===== config.mk =====
export PLATFORM = ihp-sg13g2
export DESIGN_NAME = xin_rom_sequencer_flat
export DESIGN_NICKNAME = d
export VERILOG_FILES = /design/src/rtl/xin_rom_sequencer_pkg.sv /design/src/rtl/xin_rom_sequencer_if.sv /design/src/rtl/xin_rom_sequencer_out_reg.sv /design/src/rtl/xin_rom_sequencer.sv /design/src/flat_wrapper.sv
export SDC_FILE = /design/constraint.sdc
export NUM_CORES = 1
export LEC_CHECK = 0
export BUFFER_PORTS_ARGS = -buffer_cell sg13g2_buf_1
export CAP_MARGIN = 10
export CORE_MARGIN = 20
export CORE_UTILIZATION = 47
export DETAILED_ROUTE_END_ITERATION = 10
export GPL_TIMING_DRIVEN = 0
export PLACE_DENSITY = 0.88
export SLEW_MARGIN = 10
export SYNTH_ARGS = -nofsm -noshare
export SYNTH_HDL_FRONTEND = slang
export SYNTH_HIERARCHICAL = 1
export SYNTH_SLANG_ARGS = --single-unit

===== constraint.sdc =====
create_clock -name clk -period 1.2 [get_ports clk]
set_clock_uncertainty 0.15 [all_clocks]
set_input_delay 0.12 -clock clk [delete_from_list [all_inputs] [get_ports clk]]
set_output_delay 0.12 -clock clk [all_outputs]
set_load 0.01 [all_outputs]

===== src/rtl/xin_rom_sequencer_pkg.sv =====
// Shared XIN ROM sequencer definitions: default geometry and FSM state encoding.
package tm_xin_pkg;
    localparam int XIN_DATA_W      = 32;
    localparam int XIN_ADDR_W      = 6;
    localparam int XIN_DEPTH       = 49;
    localparam int XIN_NUM_SAMPLES = 10;
    localparam int XIN_SAMPLE_W    = 4;

    typedef enum logic [1:0] {
        IDLE   = 2'd0,
        STREAM = 2'd1,
        DONE   = 2'd2
    } xin_state_e;
endpackage


===== src/rtl/xin_rom_sequencer_if.sv =====
// Control, ROM-side and beat-side signals of the XIN ROM sequencer.
interface xin_rom_sequencer_if
    import tm_xin_pkg::*;
#(
    parameter int DATA_WIDTH = XIN_DATA_W,
    parameter int ADDR_WIDTH = XIN_ADDR_W,
    parameter int SAMPLE_W   = XIN_SAMPLE_W
) ();
    logic                  start;
    logic [SAMPLE_W-1:0]   sample_sel;
    logic                  abort;
    logic                  busy;
    logic                  done;
    logic                  err;
    logic [SAMPLE_W-1:0]   rom_sample;
    logic [ADDR_WIDTH-1:0] rom_addr;
    logic [DATA_WIDTH-1:0] rom_data;
    logic                  out_valid;
    logic                  out_ready;
    logic [DATA_WIDTH-1:0] out_data;
    logic [ADDR_WIDTH-1:0] out_index;
    logic                  out_last;

    modport slave (
        input  start, sample_sel, abort, rom_data, out_ready,
        output busy, done, err, rom_sample, rom_addr,
               out_valid, out_data, out_index, out_last
    );

    modport master (
        output start, sample_sel, abort, rom_data, out_ready,
        input  busy, done, err, rom_sample, rom_addr,
               out_valid, out_data, out_index, out_last
    );
endinterface


===== src/rtl/xin_rom_sequencer_out_reg.sv =====
// Single-entry valid/ready output register; payload holds while stalled.
module xin_out_reg
    import tm_xin_pkg::*;
#(
    parameter int DATA_WIDTH = XIN_DATA_W,
    parameter int ADDR_WIDTH = XIN_ADDR_W
) (
    input  logic                  clk,
    input  logic                  rst,
    input  logic                  load_i,
    input  logic                  flush_i,
    input  logic                  ready_i,
    input  logic [DATA_WIDTH-1:0] data_i,
    input  logic [ADDR_WIDTH-1:0] index_i,
    input  logic                  last_i,
    output logic                  valid_o,
    output logic [DATA_WIDTH-1:0] data_o,
    output logic [ADDR_WIDTH-1:0] index_o,
    output logic                  last_o
);
    logic                  valid_q;
    logic [DATA_WIDTH-1:0] data_q;
    logic [ADDR_WIDTH-1:0] index_q;
    logic                  last_q;

    always_ff @(posedge clk) begin
        if (rst) begin
            valid_q <= 1'b0;
            data_q  <= '0;
            index_q <= '0;
            last_q  <= 1'b0;
        end else begin
            if (flush_i)      valid_q <= 1'b0;
            else if (load_i)  valid_q <= 1'b1;
            else if (ready_i) valid_q <= 1'b0;
            // payload only moves on load, so it is stable under stall and after drain
            if (load_i) begin
                data_q  <= data_i;
                index_q <= index_i;
                last_q  <= last_i;
            end
        end
    end

    assign valid_o = valid_q;
    assign data_o  = data_q;
    assign index_o = index_q;
    assign last_o  = last_q;
endmodule


===== src/rtl/xin_rom_sequencer.sv =====
// Streams one sample out of the XIN ROM bank: sample select, address walk, completion.
module xin_rom_sequencer
    import tm_xin_pkg::*;
#(
    parameter int DATA_WIDTH  = XIN_DATA_W,
    parameter int ADDR_WIDTH  = XIN_ADDR_W,
    parameter int ROM_DEPTH   = XIN_DEPTH,
    parameter int NUM_SAMPLES = XIN_NUM_SAMPLES,
    parameter int SAMPLE_W    = XIN_SAMPLE_W
) (
    input logic               clk,
    input logic               rst,
    xin_rom_sequencer_if.slave bus
);
    // one extra bit so rd_addr can rest at ROM_DEPTH even when ROM_DEPTH == 2**ADDR_WIDTH
    localparam logic [ADDR_WIDTH:0] DEPTH_C = (ADDR_WIDTH+1)'(ROM_DEPTH);
    localparam logic [ADDR_WIDTH:0] LAST_C  = (ADDR_WIDTH+1)'(ROM_DEPTH - 1);
    localparam logic [SAMPLE_W:0]   NSAMP_C = (SAMPLE_W+1)'(NUM_SAMPLES);

    xin_state_e            state_q, state_d;
    logic [ADDR_WIDTH:0]   rd_addr_q, rd_addr_d;
    logic [SAMPLE_W-1:0]   sample_q, sample_d;
    logic                  err_q, err_d;

    logic                  out_valid, out_last;
    logic                  in_stream, load, flush, sel_ok;

    assign in_stream = (state_q == STREAM);
    assign sel_ok    = ({1'b0, bus.sample_sel} < NSAMP_C);
    assign flush     = in_stream & bus.abort;
    assign load      = in_stream & ~bus.abort & (~out_valid | bus.out_ready)
                     & (rd_addr_q < DEPTH_C);

    always_ff @(posedge clk) begin
        if (rst) begin
            state_q   <= IDLE;
            rd_addr_q <= '0;
            sample_q  <= '0;
            err_q     <= 1'b0;
        end else begin
            state_q   <= state_d;
            rd_addr_q <= rd_addr_d;
            sample_q  <= sample_d;
            err_q     <= err_d;
        end
    end

    always_comb begin
        state_d   = state_q;
        rd_addr_d = rd_addr_q;
        sample_d  = sample_q;
        err_d     = 1'b0;
        unique case (state_q)
            IDLE: begin
                // abort in the same cycle suppresses the start entirely
                if (bus.start && !bus.abort) begin
                    if (sel_ok) begin
                        state_d   = STREAM;
                        sample_d  = bus.sample_sel;
                        rd_addr_d = '0;
                    end else begin
                        err_d = 1'b1;
                    end
                end
            end
            STREAM: begin
                if (bus.abort) begin
                    state_d = IDLE;
                end else begin
                    if (load) rd_addr_d = rd_addr_q + (ADDR_WIDTH+1)'(1);
                    if (out_valid && bus.out_ready && out_last) state_d = DONE;
                end
            end
            DONE:    state_d = IDLE;
            default: state_d = IDLE;
        endcase
    end

    xin_out_reg #(
        .DATA_WIDTH (DATA_WIDTH),
        .ADDR_WIDTH (ADDR_WIDTH)
    ) u_out_reg (
        .clk     (clk),
        .rst     (rst),
        .load_i  (load),
        .flush_i (flush),
        .ready_i (bus.out_ready),
        .data_i  (bus.rom_data),
        .index_i (rd_addr_q[ADDR_WIDTH-1:0]),
        .last_i  (rd_addr_q == LAST_C),
        .valid_o (out_valid),
        .data_o  (bus.out_data),
        .index_o (bus.out_index),
        .last_o  (out_last)
    );

    assign bus.out_valid  = out_valid;
    assign bus.out_last   = out_last;
    assign bus.busy       = (state_q != IDLE);
    assign bus.done       = (state_q == DONE);
    assign bus.err        = err_q;
    assign bus.rom_sample = sample_q;
    assign bus.rom_addr   = (rd_addr_q >= DEPTH_C) ? LAST_C[ADDR_WIDTH-1:0]
                                                   : rd_addr_q[ADDR_WIDTH-1:0];
endmodule


===== src/flat_wrapper.sv =====
// flat-port wrapper written by rule: the top's interface ports become plain ports
module xin_rom_sequencer_flat import tm_xin_pkg::*;
#(
    parameter int DATA_WIDTH  = XIN_DATA_W,
    parameter int ADDR_WIDTH  = XIN_ADDR_W,
    parameter int ROM_DEPTH   = XIN_DEPTH,
    parameter int NUM_SAMPLES = XIN_NUM_SAMPLES,
    parameter int SAMPLE_W    = XIN_SAMPLE_W
)
  (clk, rst, bus_start, bus_sample_sel, bus_abort, bus_rom_data, bus_out_ready, bus_busy, bus_done, bus_err, bus_rom_sample, bus_rom_addr, bus_out_valid, bus_out_data, bus_out_index, bus_out_last);
  xin_rom_sequencer_if #(.DATA_WIDTH(DATA_WIDTH), .ADDR_WIDTH(ADDR_WIDTH), .SAMPLE_W(SAMPLE_W)) bus_i ();
  input logic clk;
  input logic rst;
  input wire logic [$bits(bus_i.start)-1:0] bus_start;
  input wire logic [$bits(bus_i.sample_sel)-1:0] bus_sample_sel;
  input wire logic [$bits(bus_i.abort)-1:0] bus_abort;
  input wire logic [$bits(bus_i.rom_data)-1:0] bus_rom_data;
  input wire logic [$bits(bus_i.out_ready)-1:0] bus_out_ready;
  output wire logic [$bits(bus_i.busy)-1:0] bus_busy;
  output wire logic [$bits(bus_i.done)-1:0] bus_done;
  output wire logic [$bits(bus_i.err)-1:0] bus_err;
  output wire logic [$bits(bus_i.rom_sample)-1:0] bus_rom_sample;
  output wire logic [$bits(bus_i.rom_addr)-1:0] bus_rom_addr;
  output wire logic [$bits(bus_i.out_valid)-1:0] bus_out_valid;
  output wire logic [$bits(bus_i.out_data)-1:0] bus_out_data;
  output wire logic [$bits(bus_i.out_index)-1:0] bus_out_index;
  output wire logic [$bits(bus_i.out_last)-1:0] bus_out_last;
  assign bus_i.start = bus_start;
  assign bus_i.sample_sel = bus_sample_sel;
  assign bus_i.abort = bus_abort;
  assign bus_i.rom_data = bus_rom_data;
  assign bus_i.out_ready = bus_out_ready;
  assign bus_busy = bus_i.busy;
  assign bus_done = bus_i.done;
  assign bus_err = bus_i.err;
  assign bus_rom_sample = bus_i.rom_sample;
  assign bus_rom_addr = bus_i.rom_addr;
  assign bus_out_valid = bus_i.out_valid;
  assign bus_out_data = bus_i.out_data;
  assign bus_out_index = bus_i.out_index;
  assign bus_out_last = bus_i.out_last;
  xin_rom_sequencer #(.DATA_WIDTH(DATA_WIDTH), .ADDR_WIDTH(ADDR_WIDTH), .ROM_DEPTH(ROM_DEPTH), .NUM_SAMPLES(NUM_SAMPLES), .SAMPLE_W(SAMPLE_W)) u_core (.clk(clk), .rst(rst), .bus(bus_i));
endmodule

# == Yosys cells after proc, flatten, opt, wreduce, memory -nomap -nowiden ==
# Index checks and enable logic that the tools add are counted.
# op_classes
add_sub_neg,1
magnitude_cmp,3
n_bitwise,9
mux,14
reduce_logical,13
eq_ne,8
# ops
cell,n
2-to-1 mux 7 bit,4
one-hot mux 7 bit (2 select lines),1
2-to-1 mux 2 bit,4
adder 7 x 1 -> 7 bit (second input constant),1
== test 7 x 6 -> 1 bit (second input constant),1
greater-or-equal comparator 7 x 6 -> 1 bit (second input constant),1
< comparator 7 x 6 -> 1 bit (second input constant),1
2-to-1 mux 6 bit,1
AND reduction 3 bit,2
nonzero test 2 bit,3
AND reduction 5 bit,1
bitwise AND 1 bit,4
< comparator 4 bit (second input constant),1
inequality test 2 x 1 -> 1 bit (second input constant),2
inequality test 2 bit (second input constant),2
inverter 1 bit,4
one-hot mux 2 bit (2 select lines),1
logical AND 1 bit,3
2-to-1 mux 1 bit,3
inequality test 3 bit (second input constant),1
OR reduction 3 bit,1
== test 2 x 1 -> 1 bit (second input constant),1
== test 2 bit (second input constant),1
logical NOT 2 bit,1
3 further kinds,3
# totals
reg_bits,54
elab_cells,56
input_bits,41
out_inout_bits,53

# == Longest topological paths before layout ==
# Gate-level depths: netlist of the first run.
# depth
word_depth,7
depth_mapped,9
ltp_nobuf,5

# == Hierarchy ==
# Netlist of the first run, hierarchy kept.
# by_module_without_submodules
module,cells_each,instances,area_per_inst_um2,seq_area_each_um2
xin_out_reg,175,1,3463.7,1959.6
xin_rom_sequencer,88,1,1378.9,685.8

# == Worst setup path after synthesis of the first run ==
# No wires, ideal clock.
# synth_timing
path_kind,register to register
start,register u_core.rd_addr_q[0]
end,"register u_core.u_out_reg.data_q[20], in the netlist u_core/u_out_reg/data_o[20]"
slack_ns,-0.068
arrival_time_ns,0.997
stages_incl_launch_ff,10
period_less_slack_ns,1.268
path_buffers,4
path_cell_list,dfrbpq_1 -> nor3_1 -> a21o_1 -> and2_1 -> buf_8 -> buf_16 -> buf_16 -> buf_16 -> nand2_2 -> a21oi_2
# synth_between
elab_chain_len,2
# synth_rtl
item,line,rtl
"start, declared",xin_rom_sequencer.sv:21,"logic [ADDR_WIDTH:0] rd_addr_q, rd_addr_d;"
"start signal, assigned",xin_rom_sequencer.sv:42,rd_addr_q <= rd_addr_d;
< comparator 7 x 6 -> 1 bit,xin_rom_sequencer.sv:32,& (rd_addr_q < DEPTH_C);
bitwise AND 1 bit,xin_rom_sequencer.sv:32,
net u_core.load,xin_rom_sequencer.sv:26,"logic in_stream, load, flush, sel_ok;"
"end signal, assigned",xin_rom_sequencer_out_reg.sv:38,data_q <= data_i;
"end, declared",xin_rom_sequencer_out_reg.sv:22,logic [DATA_WIDTH-1:0] data_q;
# The timed path passes the listed nets, and every way through them passes these cells.
# A chain may end at the register's enable or synchronous reset.

# == Final worst setup path of the first run ==
# layout_timing
start,register u_core.rd_addr_q[2]
end,"register u_core.u_out_reg.index_q[3], in the netlist u_core/u_out_reg/index_o[3]"
# layout_between
elab_chain_len,2
# layout_rtl
item,line,rtl
< comparator 7 x 6 -> 1 bit,xin_rom_sequencer.sv:32,
bitwise AND 1 bit,xin_rom_sequencer.sv:32,
net u_core.load,xin_rom_sequencer.sv:26,
"end signal, assigned",xin_rom_sequencer_out_reg.sv:39,index_q <= index_i;
"end, declared",xin_rom_sequencer_out_reg.sv:23,logic [ADDR_WIDTH-1:0] index_q;
# The timed path passes the listed nets, and every way through them passes these cells.

==> results of run 1 <==
==> cell usage in the layout, fill, tap and decap left out, types with 4 or more instances in the layout <==
cell type               n
sg13g2_a21oi_1         24
sg13g2_a21oi_2         29
sg13g2_and2_1           6
sg13g2_buf_1          128
sg13g2_buf_16          15
sg13g2_buf_2            5
sg13g2_buf_4           12
sg13g2_buf_8            6
sg13g2_dfrbpq_1        46
sg13g2_dfrbpq_2         8
sg13g2_dlygate4sd3_1   40
sg13g2_inv_1            7
sg13g2_nand2_1         21
sg13g2_nand2_2         27
sg13g2_nand2b_1        40
sg13g2_nor2_1           4
sg13g2_nor2b_1          5
sg13g2_o21ai_1          5
sg13g2_tiehi           54
==> report_power, final <==
| part | internal (mW) | switching [mW] |
|---|---|---|
| Sequential | 2.46 | 0.0104 |
| Clock | 0.329 | 0.399 |
| Combinational | 0.205 | 0.153 |
| Total | 3.00 | 0.562 |
==> state kept, by name (all words and copies together) (netlist names) <==
name                      cells
u_core/bus.err                1
u_core/u_out_reg/last_o       1
u_core/bus.rom_sample         4
u_core/u_out_reg/data_o      32
u_core/u_out_reg/valid_o      1
u_core/rd_addr_q              7
u_core/state_q                2
u_core/u_out_reg/index_o      6
==> final cells by class <==
class	instances	area [um^2]	area share, %
clock inverters	2	10.9	0.143
repair buffers	179	2100	27.5
clock buffers	14	167	2.19
inverters	6	34.5	0.452
tie cells	54	392	5.14
flip-flops and latches	54	2660	34.9
multi-input cells	185	1910	25.0
plain buffers	13	356	4.66
==> metal layers <==
layer / up-vias / global-route usage (%) / wire length [um]
Metal1: 1334 / - / -
Metal2: 1165 / 23.0 / 7340
Metal3: 58 / 11.1 / 4850
Metal4: 0 / 0 / 337
Metal5: - / 0 / 0
==> metrics by stage <==
| stage | total power, mW | cells | util (%) | hold WS, ps |
|---|---|---|---|---|
| 2_1_floorplan | 2.64 | 315 | - | 28.7 |
| 3_3_place_gp | 2.70 | 408 | 59.4 | 137 |
| 3_5_place_dp | 2.72 | 423 | 60.5 | 136 |
| 4_1_cts | 3.55 | 495 | 74.4 | 3.06 |
| 5_1_grt | 3.66 | 507 | 76.6 | 69.3 |
| 6_report | 3.56 | 507 | 76.6 | 69.3 |
==> worst min path at each step <==
stage / depth (start not counted) / startpoint / end / slack (ps)
global placement: 2 / u_core/u_out_reg/data_o[31] / u_core/u_out_reg/data_o[31] / 140
finish: 4 / bus_abort / u_core/state_q[0] / 70
floorplan: 1 / rst / u_core/bus.err / 30
CTS: 3 / bus_sample_sel[2] / u_core/bus.err / 3
detailed placement: 3 / bus_sample_sel[0] / u_core/bus.rom_sample[0] / 140
global route: 4 / bus_abort / u_core/state_q[0] / 70
==> tightest hold or removal path, delay by kind of cell <==
family / cells / cell delay (ps)
buf+inv: 2 / 170
compound gates: 1 / 70
simple gates: 1 / 60
==> what timing repair did <==
action,4_1_cts,5_1_grt
endpoints found under the setup margin,46,46
hold endpoints to repair,39,0
pin swaps,10,11
hold buffers,40,0
setup buffers,17,15
resized for setup,64,30
==> kinds of logic after synthesis <==
group | count (synthesis) | synth area share [%]
AOI/OAI and AO/OA | 59 | 12.4
buffers and inverters | 22 | 9.48
DFF | 54 | 54.6
muxes | 1 | 0.412
other | 2 | 0.300
and+or+nand+nor | 125 | 22.8
==> results.md, run 1 <==
Run status:
- The run finished, with violations left.
- The final reports fail on negative setup slack.

Layout:
- 0 antenna diodes ended up in the layout.
- The finished cells cover between 7000 and 8000 um^2.
- The layout overhead on the synthesized area is 57.5%.
- The fraction of final layout cells with drive strength greater than 1 is 21.7%.
- The net count of the finished layout is about 540.
- The fill cell total of the finished layout is 400.

Worst setup path:
- The kind of cell adding the most delay to the critical path is buffers and inverters.
- The worst endpoint required time is 1150 ps.
- The critical path's largest stage delay is 210 ps.
- STA classifies the critical path endpoint as a flip-flop.
- The length in cells of the worst reg-to-reg path is 10.
- Tracing the worst setup path back leads to its startpoint at u_core/rd_addr_q[2].
- Among all stages on the critical path, the largest delay is contributed by sg13g2_dfrbpq_2.
- The startpoint identified for the worst register-to-register timing path is u_core/rd_addr_q[2].
- STA puts the critical path data arrival time at 1330 ps.
- The largest fanout of any net on the critical path is 8.
- The depth of the critical timing path with buffers and inverters included is 10.
- Among the stages of the critical path, the cell type that occurs most often is sg13g2_buf_16.
- The count of buffer and inverter cells on the critical path is 5.
- In this run the worst setup path terminates at u_core/u_out_reg/index_o[3].
- Across all register-to-register paths, the minimum setup slack is -180 ps.
- The startpoint type of the worst setup path is a flip-flop.
- The critical path goes through nor3_2, a21o_1, and2_1, buf_8, buf_16, buf_2, buf_16, buf_16, nand2_1, a21oi_2.
- The type of the worst setup path is reg2reg.
- The end of the worst register-to-register path is u_core/u_out_reg/index_o[3].

STA:
- Subtracting the final worst setup slack from the clock period gives 1380 ps.
- The count of final hold-check violations is 0.
- The max-fanout violation count is 0.
- The final critical path takes up 115% of the cycle.
- The setup slack after layout is -176 ps.
- The worst pin sits at a relative slew slack of 89.6%.
- Static timing analysis puts the maximum clock frequency at ~0.73 GHz.
- Setup violations remaining at the end of the flow were counted as 46.
- The final-report max-slew violation count is 0.
- Setup repair after global routing could not meet its margin everywhere.
- The setup TNS after final layout is -6190 ps.
- At the pin with the least slew margin, the transition time is 261 ps.

Die:
- The number of cell rows is 26.
- The floorplan die area is 20000 um^2.
- The number of placed I/O pins is 94.
- The design received a total of 0 well taps at floorplan.
- In this run the vertical extent of the chip is 142 um.
- The floorplan step defined a core boundary enclosing 9950 um^2.
- The initial core utilization is 48.7%.
- The width of the die is 142 um.

Yosys:
- Of all cell types, the one taking the most synthesized area is sg13g2_dfrbpq_1.
- The mean instance size in the synthesized netlist is 18.4 um^2.
- After synthesis, the cell types taking the most area are sg13g2_dfrbpq_1, sg13g2_a21oi_1, sg13g2_nand2b_1, sg13g2_nand2_1, sg13g2_buf_16.
- The dominant synthesized flop cell is sg13g2_dfrbpq_1.
- The mapped netlist covers 4840 um^2.
- Sorting the synthesized cells by how often they occur yields sg13g2_dfrbpq_1, sg13g2_a21oi_1, sg13g2_nand2b_1.
- sg13g2_dfrbpq_1 is the most common cell in the netlist.
- The number of cells produced by synthesis is 263.
- The Yosys step of the flow raised 5 warnings.
- The number of distinct library cells after synthesis is 29.
- Sequential elements use 54.6% of the synthesized area.
- In this run, synthesis produced a sequential element count of 54.
- The share of Yosys cell area claimed by the top area cell type is a little over half.

Placed design:
- The half-perimeter wire length after placement is 8160 um.
- The congestion estimate from routability-driven global placement came to between 0.5 and 0.6.
- The worst setup slack after placement is -774 ps.
- The count of input and output buffers is 93.
- Summing all placed instances gives a cell area of 6020 um^2.

Routing:
- The post-detailed-route via-to-cell ratio is about 5.0.
- The number of iterations in the first detailed-routing pass is 4.
- After detailed routing, the average wire length per cell comes to between 20 and 25 um.
- The number of design rule violations left after detail routing is 0.
- The first routing iteration left 150 violations.
- The final layout contains routed wiring with a total length of approximately 13000 um.
- The routed layout has 2557 vias.
- Once detail routing completed, the nets flagged for antenna violations numbered 0.

Job:
- Across the run, the number of max-cap violations was 0.

Clock network:
- The longest clock path from root to sink contains 2 buffers.
- The number of buffers inserted during clock tree synthesis is 9.
- The latest clock arrival within the worst-skew pair is between 200 and 250 ps.
- The number of levels in the clock H-tree is 3.
- Clock tree synthesis selected as its root buffer the cell sg13g2_buf_4.
- TritonCTS built the clock tree.
- For this design, the sink count on the clock tree is 54.
- The clock-pin transition on the worst setup and hold timing paths is ~50 ps.

Pwr:
- For this design the static power due to leakage is 217 nW.
- The maximum ir drop on the vdd rail is between 0.005 and 0.006 V.
- The total power density per cell area is 466 nW/um^2.

GRT:
- The number of antenna violations at the first check in global routing is 0.
- The first global-routing pass estimated 17900 um of wire.
- After global routing the overflow that remains totals 0.
- For this run, the total global-route usage over all layers was measured as 8.14%.
- The pin count of the biggest net entering global routing is 9.
- The number of global-route vias before repair is between 2000 and 3000.

Hold path:
- The worst hold path belongs to the class in2reg.
Power figures use the tool's default switching activity.
==> inputs of run 2 (changes only) <==
- ABC_CLOCK_PERIOD_IN_PS: not set -> 1400
- CORE_UTILIZATION: 47 -> 50
- PLACE_DENSITY: 0.88 -> 0.89
- clock period: 1.2 -> 1.4 ns (I/O delays scaled with it)
==> run 2 against run 1 <==
The flow still finishes with violations (negative setup slack). Hold slack lost 31 ps. Sequential share of layout area is 2.0 points higher. Register-to-register slack better by 170 ps. Clock-buffer cell count decreased by 5. Fmax shrank 1.9%. Design area down 5.5%. First-iteration DRC count is 49% higher. Sequential cell count unchanged. Worst setup slack improved by 170 ps. Clock power shrank 23%. Via count decreased by 2.7%. Highest routed layer unchanged.
==> results.md, run 2 (synthesis gave the netlist of run 1 again) <==
Layout:
- The fraction of the core area covered by cells at the end of the flow is 77.9% (+1.3 points).
- Leaving out fill and tap cells, the most frequent cells in the layout are sg13g2_buf_1, sg13g2_tiehi, sg13g2_dfrbpq_1, sg13g2_nand2b_1, sg13g2_dlygate4sd3_1.
- The final-stage net count is 535 (-1.5%).
- The layout overhead on the synthesized area is 48.9%.
- The fraction of final layout cells with drive strength greater than 1 came to 16.8% (-4.9 points).
- The most frequent standard cell in the layout excluding fill and tap cells is sg13g2_buf_1.
- The number of antenna diodes is 0 (unchanged).
- The number of flip-flops under the largest register name was 32 (unchanged).
- The fill cell total of the finished layout is 380 (-5.0%).
- The filler-free cell count of the finished design is 494 (-2.6%).

Pwr:
- The net switching power figure is 450 uW (-20%).
- The relative contribution of combinational cells to total power is 9.4% (-0.7 points).
- The standby leakage power is 189 nW (-13%).
- The proportion of power drawn by the clock network is 19.0% (-1.4 points).
- The cell internal power dissipation is 2.51 mW (-16%).
- The maximum ir drop on the vdd rail is 0.00374 V (-32%).
- The share of power burned in registers is 71.6% (+2.1 points).
- The switching share of power is 15.2% (-0.59 points).
- The total power density per cell area is 411 nW/um^2 (-12%).

Routing:
- The number of design rule violations left after detail routing is 0 (unchanged).
- The post-detailed-route via-to-cell ratio is 5.04 (about the same).
- The post-detailed-route count of antenna-violating nets came to 0 (unchanged).
- The initial DRC count was 223 (+49%).
- The total vias in the final route came to 2489 (-2.7%).
- The detail-routed net length per standard cell is 23.6 um (-4.6%).
- The detailed-route wire length was 11600 um (-7.0%).
- The number of iterations in the first detailed-routing pass is 4 (unchanged).

Die:
- The floorplan die area is 19200 um^2 (-4.3%).
- The die outline height was 138 um (-2.2%).
- The area inside the core boundary came to 9250 um^2 (-7.0%).
- The number of placed I/O pins is 94 (unchanged).
- The number of tap cells added at floorplan is 0 (unchanged).
- The initial core utilization is 52.3% (+3.7 points).
- The width of the die is 138 um (-2.2%).
- The number of cell rows was 25 (-3.8%).

Clock network:
- The number of buffers inserted during clock tree synthesis is 9 (unchanged).
- The clock tree root buffer cell is sg13g2_buf_4.
- The clock tree from TritonCTS is done.
- The largest buffer count on any clock path came to 2 (unchanged).
- The number of levels in the clock H-tree was 3 (unchanged).
- The clock-pin transition on the worst setup and hold timing paths is 50 ps (about the same).
- The latest clock arrival within the worst-skew pair is 230 ps (about the same).
- The clock sink total was 54 (unchanged).

STA:
- The transition time of the tightest slew-check pin is 253 ps (-8.90 ps).
- The worst slew slack as a fraction of its limit is 89.9% (+0.35 points).
- The timing-limited maximum frequency is 0.713 GHz (-1.9%).
- The setup TNS after final layout is -5.02 ps (+6190 ps).
- Setup repair after global routing could not meet its margin everywhere.
- The final-report max-slew violation count was 0 (unchanged).
- The minimum hold slack is 38.7 ps (-30.6 ps).
- The setup slack after layout came to -2.84 ps (+173 ps).
- The count of final hold-check violations is 0 (unchanged).
- The number of setup violations in the final report was 3 (-93%).
- The final critical-path required period is 1400 ps (+27.3 ps).
- The max-fanout violation count is 0 (unchanged).
- The post-route clock period utilization is 100% (-14 points).

GRT:
- The overall global routing resource usage is 8.15% (about the same).
- The remaining global-route overflow is 0 (unchanged).
- The number of antenna violations at the first check in global routing is 0 (unchanged).
- The number of global-route vias before repair is 2567 (-0.54%).
- The wire length of the first global-routing pass came to 17400 um (-2.6%).
- The pin count of the biggest net entering global routing is 9 (unchanged).

Worst setup path:
- The length in cells of the worst reg-to-reg path came to 10 (unchanged).
- Among the stages of the critical path, the cell type that occurs most often is sg13g2_buf_8.
- The startpoint type of the worst setup path is a flip-flop.
- The worst endpoint required time is 1340 ps (+190 ps).
- The signal on the critical path passes through nor3_2, buf_1, a21o_1, and2_1, buf_8, buf_1, buf_8, buf_8, nand2_1, a21oi_1.
- The critical path's largest stage delay came to 190 ps (-20 ps).
- The worst setup path is captured at a flip-flop.
- The endpoint arrival time on the critical path came to 1350 ps (+20 ps).
- The largest fanout of any net on the critical path is 8 (unchanged).
- On the critical path, the stage with the largest delay is an instance of sg13g2_dfrbpq_2.
- The setup path with the least slack is of type reg2reg.

Hold path:
- The path class of the tightest hold or removal check is in2reg.
- The cell depth of the worst hold path is 4 (unchanged).

Placed design:
- The count of input and output buffers is 93 (unchanged).
- The half-perimeter wire length after placement came to 7860 um (-3.7%).
- The placed instance count was 423 (unchanged).
- The final RePlAce weighted congestion is 0.543 (-1.8%).

Run status:
- The run finished, with violations left.
- The final reports fail on negative setup slack.

Job:
- The number of maximum-capacitance constraint violations is 0 (unchanged).
==> run 2: cell count changes in the layout (fill, tap and decap cells not counted), sizes merged <==
cell,delta
buf,-12
dlygate4sd3,-1
==> run 2: routing by layer <==
layer | up-vias | global-route usage (%) | wire, um
Metal5 | - | 0 | 0
Metal4 | 0 | 0.169 | 308
Metal3 | 69 | 10.3 | 4190
Metal2 | 1107 | 23.9 | 7150
Metal1 | 1313 | - | -
==> run 2: layout make-up <==
| cell class | count | area, um^2 | share of cell area, % |
|---|---|---|---|
| Clock inverter | 2 | 10.9 | 0.151 |
| Timing Repair Buffer | 171 | 1880 | 26.1 |
| Multi-Input combinational cell | 185 | 1810 | 25.2 |
| Sequential cell | 54 | 2660 | 36.8 |
| Inverter | 6 | 34.5 | 0.478 |
| Clock buffer | 9 | 131 | 1.81 |
| Tie cell | 54 | 392 | 5.44 |
| Buffer | 13 | 290 | 4.03 |
==> run 2: critical path, delay by kind of cell, from the launching register on <==
family | cells | cell delay [ps]
AO/OA/AOI/OAI | 2 | 210
buffers and inverters | 5 | 440
flip-flops | 1 | 190
AND/OR/NAND/NOR | 3 | 270
==> run 2: power by group through the flow <==
stage,logic [mW],clock network (mW),registers (mW)
finish,0.277,0.564,2.12
CTS,0.247,0.580,2.12
detailed placement,0.178,0,2.15
floorplan,0.105,0,2.15
global route,0.297,0.636,2.12
global placement,0.167,0,2.15
==> run 2: timing repair <==
| item | CTS | global route |
|---|---|---|
| pin swaps | 5 | 9 |
| endpoints found under the setup margin | 36 | 39 |
| gates resized for setup | 15 | 45 |
| setup buffers | 16 | 10 |
| hold buffers | 39 | 0 |
| endpoints found under the hold margin | 39 | 0 |
==> run 2: worst paths after layout <==
check / endpoint / start / slack (ps)
setup / recovery: u_core/u_out_reg/data_o[6] / u_core/rd_addr_q[1] / -3
hold / removal: u_core/bus.err / bus_start / 40
setup reg to reg: u_core/u_out_reg/data_o[6] / u_core/rd_addr_q[1] / -3
hold reg to reg: u_core/bus.rom_sample[0] / u_core/bus.rom_sample[0] / 150
==> run 2: through the flow <==
| step | area, um^2 | power [mW] | setup slack, ps |
|---|---|---|---|
| global placement | 5890 | 2.32 | 39.3 |
| detailed placement | 6000 | 2.33 | -490 |
| CTS | 6910 | 2.94 | 0.750 |
| global route | 7210 | 3.05 | -76.6 |
| floorplan | 5220 | 2.26 | 132 |
| finish | 7210 | 2.96 | -2.84 |
==> inputs of run 3 (changes only) <==
- CORE_ASPECT_RATIO: not set -> 1.75
- PLACE_DENSITY: 0.89 -> 0.9
- SYNTH_HIERARCHICAL: 1 -> not set
==> run 3 against run 2 <==
Worst setup slack got worse by 46 ps. The run still ends with negative setup slack unresolved. Total power is 0.15% higher. Register-to-register slack worse by 50 ps. Non-clock buffer count fell by 5. Global-route usage is 0.32 points higher. Routed wire length is 10% higher. First-iteration DRC count decreased by 9.4%. Core utilization up 1.7 points. Design area is 0.10% lower.
==> results.md, run 3 <==
Run status:
- The flow ran to the end, but the final reports show violations.
- The final reports fail on negative setup slack.

Pwr:
- The maximum ir drop on the vdd rail is 0.00205 V (-45%).
- The standby leakage power is 183 nW (-3.1%).
- The total power density per cell area is 412 nW/um^2 (+0.25%).

STA:
- Setup repair after global routing could not meet its margin everywhere.
- The max-fanout violation count came to 0 (unchanged).
- The final critical-path required period came to 1450 ps (+46.5 ps).
- The final-report max-slew violation count is 0 (unchanged).
- The setup slack after layout is -49.3 ps (-46.5 ps).
- The number of setup violations in the final report is 25 (+22).
- The transition time of the tightest slew-check pin is 237 ps (-15.6 ps).
- The setup TNS after final layout is -562 ps (-557 ps).
- The count of final hold-check violations was 0 (unchanged).
- The minimum hold slack was 34.9 ps (-3.74 ps).
- The timing-limited maximum frequency is 0.690 GHz (-3.2%).
- The worst slew slack as a fraction of its limit was 90.6% (+0.62 points).
- The post-route clock period utilization is 104% (+3.3 points).

Yosys:
- The mean instance size in the synthesized netlist came to 17.8 um^2 (-3.4%).
- By instance count, the leading cell after synthesis is sg13g2_nand2_1.
- The Yosys warning count is 1 (-4).
- The number of distinct library cells after synthesis is 28 (-3.4%).
- The post-synthesis instance area was 4640 um^2 (-4.1%).
- The most used flip-flop cell after synthesis is sg13g2_dfrbpq_1.
- Counting instances in the post-synthesis netlist gives the leading cell types as sg13g2_nand2_1, sg13g2_dfrbpq_1, sg13g2_a21oi_1.
- After synthesis, the cell types taking the most area are sg13g2_dfrbpq_1, sg13g2_nand2_1, sg13g2_a21oi_1, sg13g2_a21oi_2, sg13g2_o21ai_1.
- The share of Yosys cell area claimed by the top area cell type was 57.0% (+2.3 points).
- The number of storage elements in the synthesis netlist is 54 (unchanged).
- The largest area contributor in the synthesized netlist is sg13g2_dfrbpq_1.
- The number of cells produced by synthesis is 261 (-0.76%).
- The share of the yosys chip area belonging to registers is 57.0% (+2.3 points).

Worst setup path:
- The kind of end point of the critical path is a flip-flop.
- The type of the worst setup path is reg2reg.
- The worst setup path startpoint is u_core.rd_addr_q[0].
- The most common cell type on the critical path is sg13g2_buf_16.
- The worst endpoint required time is 1350 ps (about the same).
- The length in cells of the worst reg-to-reg path is 11 (+1).
- The standard cell with the maximum stage delay on the critical path is sg13g2_dfrbpq_2.
- Grouping stages by cell kind, the critical path spends the most delay in buffers and inverters.
- The critical register-to-register path startpoint is u_core.rd_addr_q[0].
- STA classifies the critical path startpoint as a flip-flop.
- The register-to-register setup slack is -50 ps (-50 ps).
- Walking the worst path, the cells encountered are buf_16, nor4_2, or2_1, buf_2, nand2_2, buf_8, buf_16, buf_16, buf_16, nand2_2, a21oi_2.
- The largest fanout of any net on the critical path is 8 (unchanged).
- The end of the worst register-to-register path is u_core.u_out_reg.data_o[18].
- The endpoint arrival time on the critical path is 1400 ps (+50 ps).
- The depth of the critical timing path with buffers and inverters included is 11 (+1).
- The critical path's largest stage delay is 210 ps (+20 ps).
- The count of buffer and inverter cells on the critical path is 6 (+1).

Hold path:
- The tightest min-delay check is of the in2reg type.
- The path with the worst hold slack has its endpoint at u_core.bus.rom_sample[0].
- In this run the most critical hold path is launched from bus_sample_sel[0].
- The cell depth of the worst hold path is 3 (-1).

Routing:
- The post-detailed-route via-to-cell ratio is 5.55 (+10%).
- The post-detailed-route count of antenna-violating nets is 0 (unchanged).
- The number of design rule violations left after detail routing came to 0 (unchanged).
- The total vias in the final route is 2703 (+8.6%).
- The detailed-route wire length was 12800 um (+10%).
- The detail-routed net length per standard cell came to 26.3 um (+12%).
- The number of iterations in the first detailed-routing pass is 4 (unchanged).
- The initial DRC count was 202 (-9.4%).

Die:
- The area inside the core boundary is 9040 um^2 (-2.3%).
- The floorplan die area is 18900 um^2 (-1.4%).
- The number of tap cells added at floorplan is 0 (unchanged).
- The width of the die is 113 um (-18%).
- The initial core utilization is 51.4% (-0.98 points).
- The die outline height is 167 um (+21%).
- The number of placed I/O pins is 94 (unchanged).
- The number of cell rows is 33 (+32%).

Layout:
- The library cell used most frequently in the layout, excluding fill and tap cells, is sg13g2_buf_1.
- The layout overhead on the synthesized area is 55.1%.
- The number of flip-flops under the largest register name is 32 (unchanged).
- Leaving out fill and tap cells, the most frequent cells in the layout are sg13g2_buf_1, sg13g2_tiehi, sg13g2_dfrbpq_1, sg13g2_nand2_1, sg13g2_dlygate4sd3_1.
- The number of antenna diodes is 0 (unchanged).
- The fraction of final layout cells with drive strength greater than 1 is 21.6% (+4.8 points).
- The final-stage net count is 528 (-1.3%).

GRT:
- The number of global-route vias before repair is 2437 (-5.1%).
- The overall global routing resource usage is 8.47% (+0.32 points).
- The pin count of the biggest net entering global routing is 9 (unchanged).
- The number of antenna violations at the first check in global routing is 0 (unchanged).
- The remaining global-route overflow was 0 (unchanged).
- The wire length of the first global-routing pass is 17200 um (-1.5%).

Placed design:
- The worst setup slack after placement is -621 ps (-132 ps).
- The half-perimeter wire length after placement was 8110 um (+3.2%).
- The final RePlAce weighted congestion came to 0.525 (-3.4%).
- The count of input and output buffers is 92 (-1.1%).

Clock network:
- The number of buffers inserted during clock tree synthesis is 9 (unchanged).
- The latest clock arrival within the worst-skew pair came to 230 ps (about the same).
- The clock sink total was 54 (unchanged).
- In this run the clock root is driven by a sg13g2_buf_4.
- The largest buffer count on any clock path was 2 (unchanged).
- The clock tree from TritonCTS is done.
- The number of levels in the clock H-tree is 3 (unchanged).
- The clock-pin transition on the worst setup and hold timing paths is 50 ps (about the same).

Job:
- The number of maximum-capacitance constraint violations is 0 (unchanged).
run 3: cell count changes after synthesis, sizes merged, moves of 2 or more:
cell	previous run	this run
a221oi	0	2
inv	6	3
a21oi	53	47
nor4	1	3
nor3	6	3
nand2b	41	7
o21ai	5	14
and2	6	8
nand2	48	81
run 3: cell type report:
cell class | instances | area, um^2
Buffer | 14 | 283
Timing Repair Buffer | 165 | 1850
Sequential cell | 54 | 2650
Fill cell | 322 | 1840
Multi-Input combinational cell | 186 | 1870
Clock buffer | 9 | 131
Clock inverter | 2 | 10.9
Inverter | 3 | 16.3
Tie cell | 54 | 392
run 3: per-stage QoR:
| step | util [%] | area [um^2] | std cells | power, mW |
|---|---|---|---|---|
| 6_report | 79.7 | 7200 | 487 | 2.97 |
| 5_1_grt | 79.7 | 7200 | 487 | 3.05 |
| 4_1_cts | 74.3 | 6720 | 475 | 2.92 |
| 3_5_place_dp | 64.1 | 5800 | 420 | 2.31 |
| 3_3_place_gp | 63.0 | 5700 | 406 | 2.30 |
| 2_1_floorplan | - | 5030 | 314 | 2.24 |
run 3: worst max-delay path by stage:
stage	to
3_5_place_dp	u_core.u_out_reg.data_o[28]
4_1_cts	u_core.u_out_reg.data_o[25]
2_1_floorplan	u_core.u_out_reg.index_o[1]
5_1_grt	u_core.u_out_reg.data_o[24]
6_report	u_core.u_out_reg.data_o[18]
3_3_place_gp	u_core.u_out_reg.data_o[30]
run 3: metal layers:
layer   wire length, um  GRT usage [%]  up-vias
Metal5                0              0        -
Metal4              700              0        0
Metal3             4240           9.44      110
Metal2             7870           26.5     1283
Metal1                -              -     1310
run 3: worst min-delay path: stages:
cell and delay, ps:
sg13g2_buf_1 50, sg13g2_mux2_1 110, sg13g2_nor2b_1 70
run 3: report_power, final:
group / total, mW / switching, mW / internal (mW)
clock: 0.571 / 0.329 / 0.242
combinational: 0.272 / 0.128 / 0.144
sequential: 2.12 / 0.0103 / 2.11
total: 2.97 / 0.468 / 2.50
run 3: cells by family after synthesis:
logic type / after synthesis / synth area share [%]
AO/OA/AOI/OAI: 63 / 13.7
multiplexers: 1 / 0.391
buffers and inverters: 20 / 6.41
flip-flops: 54 / 57.0
other: 1 / 0.156
AND/OR/NAND/NOR: 122 / 22.4
run 3: what timing repair did:
item,4_1_cts,5_1_grt
pin swaps,6,31
gates resized for setup,24,65
setup buffers,9,14
hold buffers,36,0
endpoints found under the hold margin,36,0
setup endpoints to repair,44,33
